===== src/rtl/se_scale_pkg.sv =====
// Shared types and constants for the squeeze-excite channel scaling stage.
package se_scale_pkg;

  // Two-phase operation: collect one gate per channel, then scale a frame.
  typedef enum logic {LOAD, SCALE} se_state_t;

  // Default gate format: 8.8 fixed point.
  localparam int SE_FRAC_BITS = 8;
  localparam int GATE_ONE     = 1 << SE_FRAC_BITS;
  localparam int RND_HALF     = 1 << (SE_FRAC_BITS - 1);

endpackage


===== src/rtl/se_gate_mul.sv =====
// Combinational feature x gate multiply with round-half-up back to the feature format.
module se_gate_mul
  import se_scale_pkg::*;
#(
  parameter int DATA_WIDTH = 16,
  parameter int FRAC_BITS  = SE_FRAC_BITS
) (
  input  logic signed [DATA_WIDTH-1:0] feat,
  input  logic signed [DATA_WIDTH-1:0] gate,
  output logic signed [DATA_WIDTH-1:0] scaled
);

  localparam int PW = 2 * DATA_WIDTH;
  localparam logic signed [PW-1:0] HALF = PW'(1 << (FRAC_BITS - 1));

  // Add half an LSB, shift arithmetically, keep the low word. The gate is
  // clamped to [0, 1.0] upstream, so the result always fits.
  function automatic logic signed [DATA_WIDTH-1:0] round_shift(input logic signed [PW-1:0] p);
    logic signed [PW-1:0] s;
    s = (p + HALF) >>> FRAC_BITS;
    return s[DATA_WIDTH-1:0];
  endfunction

  logic signed [PW-1:0] prod;

  // Full-precision signed product, then rounding.
  always_comb begin
    prod   = feat * gate;
    scaled = round_shift(prod);
  end

endmodule


===== src/rtl/se_channel_scale.sv =====
// Squeeze-excite excitation: stores per-channel gates, then rescales a
// channel-interleaved feature stream by gate[ch] with a single output register.
module se_channel_scale
  import se_scale_pkg::*;
#(
  parameter int DATA_WIDTH   = 16,
  parameter int FRAC_BITS    = SE_FRAC_BITS,
  parameter int NUM_CHANNELS = 16,
  parameter int NUM_PIXELS   = 64
) (
  input  logic                         clk,
  input  logic                         rst_n,
  input  logic signed [DATA_WIDTH-1:0] gate_data,
  input  logic                         gate_valid,
  output logic                         gate_ready,
  input  logic signed [DATA_WIDTH-1:0] feat_data,
  input  logic                         feat_valid,
  output logic                         feat_ready,
  output logic signed [DATA_WIDTH-1:0] out_data,
  output logic                         out_valid,
  input  logic                         out_ready,
  output logic                         out_last,
  output logic                         frame_done,
  output logic                         busy
);

  localparam int CW = $clog2(NUM_CHANNELS);
  localparam int PXW = (NUM_PIXELS > 1) ? $clog2(NUM_PIXELS) : 1;
  localparam logic signed [DATA_WIDTH-1:0] ONE = DATA_WIDTH'(1 << FRAC_BITS);

  // Negative gates become 0 and anything above 1.0 becomes 1.0, so the
  // multiply can never grow a feature past its own magnitude.
  function automatic logic signed [DATA_WIDTH-1:0] clamp_gate(input logic signed [DATA_WIDTH-1:0] g);
    if (g < 0) return '0;
    else if (g > ONE) return ONE;
    else return g;
  endfunction

  se_state_t state, state_nxt;
  logic [CW-1:0]  g_idx;
  logic [CW-1:0]  ch_idx;
  logic [PXW-1:0] pix_idx;
  logic signed [DATA_WIDTH-1:0] gmem [NUM_CHANNELS];
  logic signed [DATA_WIDTH-1:0] scaled;
  logic gate_acc, feat_acc, g_last, ch_last, pix_last, frame_last;

  assign gate_ready = (state == LOAD);
  assign feat_ready = (state == SCALE) & (~out_valid | out_ready);
  assign busy       = (state == SCALE) | out_valid;
  assign gate_acc   = gate_valid & gate_ready;
  assign feat_acc   = feat_valid & feat_ready;
  assign g_last     = (g_idx == CW'(NUM_CHANNELS - 1));
  assign ch_last    = (ch_idx == CW'(NUM_CHANNELS - 1));
  assign pix_last   = (pix_idx == PXW'(NUM_PIXELS - 1));
  assign frame_last = ch_last & pix_last;

  se_gate_mul #(
    .DATA_WIDTH(DATA_WIDTH),
    .FRAC_BITS (FRAC_BITS)
  ) u_mul (
    .feat  (feat_data),
    .gate  (gmem[ch_idx]),
    .scaled(scaled)
  );

  // State register.
  always_ff @(posedge clk or negedge rst_n) begin
    if (!rst_n) state <= LOAD;
    else        state <= state_nxt;
  end

  // Next state: a full gate set starts scaling, the last beat of a frame returns to loading.
  always_comb begin
    state_nxt = state;
    case (state)
      LOAD:    if (gate_acc && g_last) state_nxt = SCALE;
      SCALE:   if (feat_acc && frame_last) state_nxt = LOAD;
      default: state_nxt = LOAD;
    endcase
  end

  // Gate write index and channel/pixel position within the frame.
  always_ff @(posedge clk or negedge rst_n) begin
    if (!rst_n) begin
      g_idx   <= '0;
      ch_idx  <= '0;
      pix_idx <= '0;
    end else begin
      if (gate_acc) g_idx <= g_last ? '0 : g_idx + 1'b1;
      if (feat_acc) begin
        if (ch_last) begin
          ch_idx  <= '0;
          pix_idx <= pix_last ? '0 : pix_idx + 1'b1;
        end else begin
          ch_idx <= ch_idx + 1'b1;
        end
      end
    end
  end

  // Gate memory; contents are only meaningful after a full load, so no reset.
  always_ff @(posedge clk) begin
    if (gate_acc) gmem[g_idx] <= clamp_gate(gate_data);
  end

  // Output register: reload on accept, otherwise drain when downstream takes it.
  always_ff @(posedge clk or negedge rst_n) begin
    if (!rst_n) begin
      out_data  <= '0;
      out_valid <= 1'b0;
      out_last  <= 1'b0;
    end else if (feat_acc) begin
      out_data  <= scaled;
      out_valid <= 1'b1;
      out_last  <= frame_last;
    end else if (out_ready) begin
      out_valid <= 1'b0;
      out_last  <= 1'b0;
    end
  end

  // One-cycle pulse following the handshake of the frame's last beat.
  always_ff @(posedge clk or negedge rst_n) begin
    if (!rst_n) frame_done <= 1'b0;
    else        frame_done <= out_valid & out_ready & out_last;
  end

endmodule

===== config.mk =====
export PLATFORM = ihp-sg13g2
export DESIGN_NAME = se_channel_scale
export DESIGN_NICKNAME = d
export VERILOG_FILES = /design/src/rtl/se_scale_pkg.sv /design/src/rtl/se_gate_mul.sv /design/src/rtl/se_channel_scale.sv
export SDC_FILE = /design/constraint.sdc
export NUM_CORES = 1
export LEC_CHECK = 0
export BUFFER_PORTS_ARGS = -buffer_cell sg13g2_buf_2
export CAP_MARGIN = 25
export CORE_AREA = 18 18 309 312
export DETAILED_ROUTE_END_ITERATION = 10
export DIE_AREA = 0 0 327 330
export GPL_ROUTABILITY_DRIVEN = 1
export MAX_ROUTING_LAYER = Metal4
export SKIP_LAST_GASP = 1
export SLEW_MARGIN = 20
export SYNTH_ARGS = -nofsm -noshare
export SYNTH_HDL_FRONTEND = slang
export SYNTH_SLANG_ARGS = --single-unit

===== constraint.sdc =====
create_clock -name clk -period 5 [get_ports clk]
set_input_delay 1 -clock clk [delete_from_list [all_inputs] [get_ports clk]]
set_output_delay 1 -clock clk [all_outputs]
set_load 0.01 [all_outputs]

==> impl_metrics.ini, run 1 <==
[outcome]
run_status = complete, but fails checks
failed_checks = max-fanout violations

[worst_setup_path]
r2r-start = ch_idx[2]$_DFFE_PN0P_
cp_slowest_cell = dfrbpq_1
r2r_slack_ns = 0.30
start_kind = flip-flop
reg2reg_depth = 30
cp_common_cell = o21ai_1
crit_type = reg -> reg
crit_path_start = ch_idx[2]$_DFFE_PN0P_
cpPeakStageDelay_ns = 0.29
required_ns = 5.16
crit_path_end_kind = flip-flop
crit_arrival_ns = 4.87
r2r_end = out_data[15]$_DFFE_PN0P_
worstPathMaxFanout = 7

[die]
die_h_um = 330
dieArea_sq_mm = 0.108
die_w_um = 327
pin_count = 59
rows = 77
core_area_sq_mm = 0.0845
start_util_pct = 35.8
nWellTaps = 0

[yosys]
yosys_warnings = 1
ys_seq_area_share_pct = 28.8
ys_ff_latch = 178
avgSynthCellArea_sq_um = 14.5
synth_cells = 2087
yosys.cell_types.count = 38
syn_area_sq_mm = 0.0302

[drt]
wl_mm = 66.4
first_pass_iters = 5
antenna_left = 0
dr.first_iter.drc_count = 901
viasPerCell = 6.48
vias = 15100
wl_per_cell_um = 28.5
drc_errors = 0

[global_route]
grt_pass1_wl_mm = 101
grt_pass1_vias = 14700
antenna_found_initial = 0
gr-total-overflow = 0
grt_usage_pct = 11.0
grt_max_degree = 17

[cts]
cts_max_path_buffers = 3
clkTransAtPathRegs_ns = 0.02
insertion_delay_ns = 0.31
cts_tree = done
ctsHoldBuffers = 0
cts_buffers = 49
cts_root_buf = buf_16
ctsHtreeMaxLevel = 5
numClockSinks = 178

[finish]
num-nets-final = 2352
fillCellCount = 5286
drive_gt1_share_pct = 7.09
diodes = 0
finalNonFillerCells = 2327
area_growth_pct = 10.8

[sta]
period_minus_slack_ns = 4.70
fin_skew_ns = 0.0254
setup_violations = 0
drv_fanout = 1
relSlewSlack_pct = 73.9
setup_slack_ns = 0.295
fmax_mhz = 213
tightestPinTransition_ns = 0.655
hold_viol = 0
drv_slew = 0
fin_crit_sh_pct = 94.1

[pwr]
p_leak_uw = 3.36
p_per_area_mw_per_mm2 = 271
irDropWorstVdd_mv = 10.9

[run]
drv_cap = 0

[placed_design]
dpl.hpwl_mm = 53.3
port_buffers = 58
place.gp.congestion = 0.696
dp.cells = 2235
place_worst_setup_slack_ns = 0.0539

[worst_hold_path]
hp-class = reg -> reg
hold_depth = 1
hold_start = pix_idx[2]$_DFFE_PN0P_
hold_path_end = pix_idx[2]$_DFFE_PN0P_
worst max-delay path, delay by kind of cell (launching register included):
family                    cells  cell delay (ns)
buffers and inverters         5             0.74
AOI/OAI and AO/OA            15             1.95
DFF                           1             0.29
xor gates and xnor gates      2             0.42
and+or+nand+nor               8             1.18
stage by stage:
stage / instance area (sq um) / power [uW] / setup TNS [ns] / utilization [%] / hold WS (ns)
floorplan: 31300 / 6290 / 0 / - / 0.260
finish: 33500 / 9090 / 0 / 39.6 / 0.282
global route: 33500 / 9670 / -0.0401 / 39.6 / 0.297
detailed placement: 30900 / 6970 / 0 / 36.5 / 0.279
global placement: 30900 / 6880 / 0 / 36.5 / 0.270
CTS: 33200 / 8980 / 0 / 39.2 / 0.285
synthesized netlist by cell type:
cell type,count,area [sq um]
a21o_1,42,533
a21oi_1,129,1170
a221oi_1,31,450
a22oi_1,39,423
and2_1,57,517
and3_1,13,165
and4_1,4,58.1
buf_1,161,1170
buf_16,7,318
buf_2,28,254
buf_4,18,261
buf_8,10,236
dfrbpq_1,178,8720
inv_1,54,294
inv_2,3,21.8
mux2_1,204,3700
mux2_2,4,79.8
mux4_1,32,1220
nand2_1,237,1720
nand2_2,2,21.8
nand2b_1,32,290
nand2b_2,2,29.0
nand3_1,52,472
nand3b_1,5,63.5
nand4_1,22,240
nor2_1,167,1210
nor2_2,2,21.8
nor2b_1,26,236
nor3_1,33,299
nor4_1,14,152
nor4_2,6,131
o21ai_1,168,1520
or2_1,28,254
or3_1,18,229
or4_1,7,102
tiehi,1,7.26
xnor2_1,182,2640
xor2_1,69,1000
timing repair:
| item | 4_1_cts | 5_1_grt |
|---|---|---|
| resized for setup | 0 | 17 |
| endpoints found under the setup margin | 0 | 6 |
| setup buffers | 0 | 29 |
flip-flops by register name, indices dropped and copies added (netlist names):
signal	count
gmem	144
frame_done	1
ch_idx	4
out_last	1
state	1
out_valid	1
g_idx	4
out_data	16
pix_idx	6
cell families after synthesis:
logic type	after synthesis	synth area share, %
xor gates and xnor gates	251	12.0
other	1	0.0240
muxes	240	16.5
DFF	178	28.8
buffers and inverters	281	8.44
and+or+nand+nor	727	20.5
AOI/OAI and AO/OA	409	13.6
final cells by class:
type | instances | area, sq um | area share [%]
multi-input combinational | 1627 | 19000 | 56.7
sequential | 178 | 8720 | 26.0
clock buffer | 49 | 2220 | 6.63
timing repair buffer | 258 | 2120 | 6.32
tie | 144 | 1050 | 3.12
inverter | 57 | 316 | 0.942
clock inverter | 14 | 76.2 | 0.227
placed cells by master (no fill, tap or decap), drive strengths merged, types with 57 or more instances in the layout:
master / synthesis / layout
buf: 224 / 307
nand2: 239 / 239
mux2: 208 / 208
xnor2: 182 / 182
dfrbpq: 178 / 178
nor2: 169 / 169
o21ai: 168 / 168
tiehi: 1 / 144
a21oi: 129 / 129
inv: 57 / 71
xor2: 69 / 69
and2: 57 / 57
worst max-delay path by stage:
stage	slack, ns	cells past startpoint	to
6_report	0.30	30	out_data[15]$_DFFE_PN0P_
5_1_grt	-0.04	30	out_data[15]$_DFFE_PN0P_
4_1_cts	0.04	28	out_data[15]$_DFFE_PN0P_
3_5_place_dp	0.05	28	out_data[15]$_DFFE_PN0P_
3_3_place_gp	0.12	28	out_data[15]$_DFFE_PN0P_
2_1_floorplan	0.55	31	out_data[14]$_DFFE_PN0P_
layer usage:
layer   track usage, %  vias to the layer above  wire, um
Metal1               -                     7604         -
Metal2            20.1                     6947     34800
Metal3            12.0                      530     27900
Metal4           0.434                        0      3660
Metal5               -                        -         0
report_power, final:
| group | total, uW | switching [uW] | internal (uW) |
|---|---|---|---|
| Combinational | 4860 | 2680 | 2190 |
| Sequential | 2260 | 86.5 | 2170 |
| Clock | 1980 | 545 | 1430 |
| Total | 9090 | 3310 | 5780 |
Note: power is estimated with default switching activity, not from simulation.
==> inputs of run 2 (changes only) <==
--- a/config.mk
+++ b/config.mk
@@ -7,9 +7,9 @@
 export LEC_CHECK = 0
 export BUFFER_PORTS_ARGS = -buffer_cell sg13g2_buf_2
 export CAP_MARGIN = 25
-export CORE_AREA = 18 18 309 312
+export CORE_AREA = 25 25 316 319
 export DETAILED_ROUTE_END_ITERATION = 10
-export DIE_AREA = 0 0 327 330
+export DIE_AREA = 0 0 341 344
 export GPL_ROUTABILITY_DRIVEN = 1
 export MAX_ROUTING_LAYER = Metal4
 export SKIP_LAST_GASP = 1
==> run 2 against run 1 <==
Compared with the run above:
- the run still ends with max-fanout violations unresolved
- sequential cell count did not move
- combinational power up 1%
- utilization about the same
- power up 0.75%
- critical path type unchanged
- highest routed layer unchanged
==> impl_metrics.ini, run 2 (synthesized netlist as in run 1, its figures left out) <==
[placed_design]
dp.cells = 2228
place.gp.congestion = 0.673
dpl.hpwl_mm = 53.9
place_worst_setup_slack_ns = 0.0180
place_area_sq_mm = 0.0308
port_buffers = 58

[cts]
cts_tree = done
numClockSinks = 178
clkTransAtPathRegs_ns = 0.02
cts_max_path_buffers = 3
cts_buffers = 49
cts_root_buf = buf_16
insertion_delay_ns = 0.29
ctsHtreeMaxLevel = 5

[worst_setup_path]
start_kind = flip-flop
crit_arrival_ns = 4.84
crit_type = reg -> reg
cp_common_cell = a221oi_1
required_ns = 5.17
crit_path_end_kind = flip-flop
worstPathMaxFanout = 8
cpPeakStageDelay_ns = 0.27
cp_slowest_cell = or4_1
path_delay_family = compound AO/OA/AOI/OAI gates
path_buf_inv = 7

[pwr]
irDropWorstVdd_mv = 6.14
p_per_area_mw_per_mm2 = 274
p_leak_uw = 3.37

[drt]
wl_mm = 67.5
vias = 15200
drc_errors = 0
viasPerCell = 6.55
dr.first_iter.drc_count = 1047
antenna_left = 0
routed-wl-metal4_mm = 4.01
wl_metal3_mm = 28.2
top_layer = Metal4
first_pass_iters = 5
drt-metal2-wl_mm = 35.3
wl_per_cell_um = 29.1

[worst_hold_path]
hp-class = reg -> reg

[finish]
final_util_pct = 39.6
seq_area_sq_mm = 0.00872
area_growth_pct = 10.7
diodes = 0
regMostFlops = gmem
drive_gt1_share_pct = 7.32
layout_common_cells = nand2_1, mux2_1, xnor2_1
fin_area_sq_mm = 0.0335
largest_register_ffs = 144
fillCellCount = 5274
multi_input_area_sq_mm = 0.0190
final_common_cell = nand2_1
largest_registers = gmem (144), out_data (16), pix_idx (6)
num-nets-final = 2347
finalNonFillerCells = 2322

[global_route]
gr-total-overflow = 0
antenna_found_initial = 0
grt_pass1_wl_mm = 103
grt_pass1_vias = 14700
grt_usage_pct = 10.2
grt_max_degree = 17

[sta]
setup_slack_ns = 0.331
drv_slew = 0
setup_tns_ns = 0
fmax_mhz = 214
setup_violations = 0
tightestPinTransition_ns = 0.546
fin_skew_ns = 0.0114
fin_crit_sh_pct = 93.4
relSlewSlack_pct = 78.2
drv_fanout = 1
hold_viol = 0
period_minus_slack_ns = 4.67

[die]
core_area_sq_mm = 0.0845
die_w_um = 341
pin_count = 59
dieArea_sq_mm = 0.117
rows = 77
die_h_um = 344
start_util_pct = 35.8
nWellTaps = 0

[outcome]
run_status = complete, but fails checks
failed_checks = max-fanout violations

[run]
drv_cap = 0
run 2: cell types whose count changed in the layout (fill, tap and decap cells not counted):
cell | previous run | this run
mux2_1 | 203 | 202
dfrbpq_2 | 1 | 0
buf_4 | 5 | 6
nor2_1 | 167 | 166
nor4_2 | 8 | 7
buf_2 | 80 | 84
buf_1 | 169 | 159
mux2_2 | 5 | 6
nor2_2 | 2 | 3
nor4_1 | 12 | 13
dfrbpq_1 | 177 | 178
run 2: path summary, 6_finish.rpt:
check                           cells after the start                    from                       end  slack (ns)
worst max-delay path                               32   ch_idx[2]$_DFFE_PN0P_  out_data[15]$_DFFE_PN0P_        0.33
worst min-delay path                                1  pix_idx[2]$_DFFE_PN0P_    pix_idx[2]$_DFFE_PN0P_        0.28
worst max register to register                     32   ch_idx[2]$_DFFE_PN0P_  out_data[15]$_DFFE_PN0P_        0.33
worst min register to register                      1  pix_idx[2]$_DFFE_PN0P_    pix_idx[2]$_DFFE_PN0P_        0.28
max in group asynchronous                           3                   rst_n   out_data[2]$_DFFE_PN0P_        3.42
min in group asynchronous                           1                   rst_n  out_data[15]$_DFFE_PN0P_        0.98
run 2: where the power goes:
group | switching, uW | internal [uW]
logic | 2740 | 2190
registers | 75.6 | 2170
clock network | 556 | 1430
total | 3370 | 5790
run 2: repair_timing:
item / in CTS / in global routing
gates cloned: 0 / 0
setup buffers: 2 / 29
resized for setup: 2 / 14
pin swaps: 2 / 23
hold buffers: 0 / 0
endpoints found under the setup margin: 2 / 5
run 2: cell type report:
type / count / area share, %
Timing Repair Buffer: 253 / 6.27
Sequential cell: 178 / 26.0
Inverter: 57 / 0.943
Clock inverter: 14 / 0.228
Multi-Input combinational cell: 1627 / 56.8
Clock buffer: 49 / 6.64
Tie cell: 144 / 3.12
run 2: metrics by stage:
step	total power (uW)	hold WS, ns
2_1_floorplan	6290	0.260
3_3_place_gp	6900	0.271
3_5_place_dp	7020	0.273
4_1_cts	9080	0.284
5_1_grt	9740	0.290
6_report	9160	0.278
run 2: worst reg2reg max path, delay by kind of cell, from the launching register on:
family	cells	stage delay, ns
compound gates	11	1.47
mux	5	1.03
simple gates	8	0.92
buf+inv	7	0.80
flops	1	0.23
xor+xnor	1	0.11
run 2: layer usage:
metal   up-vias  GRT usage, %
Metal1     7606             -
Metal2     6980          18.9
Metal3      625          11.3
Metal4        0         0.316
Metal5        -             -
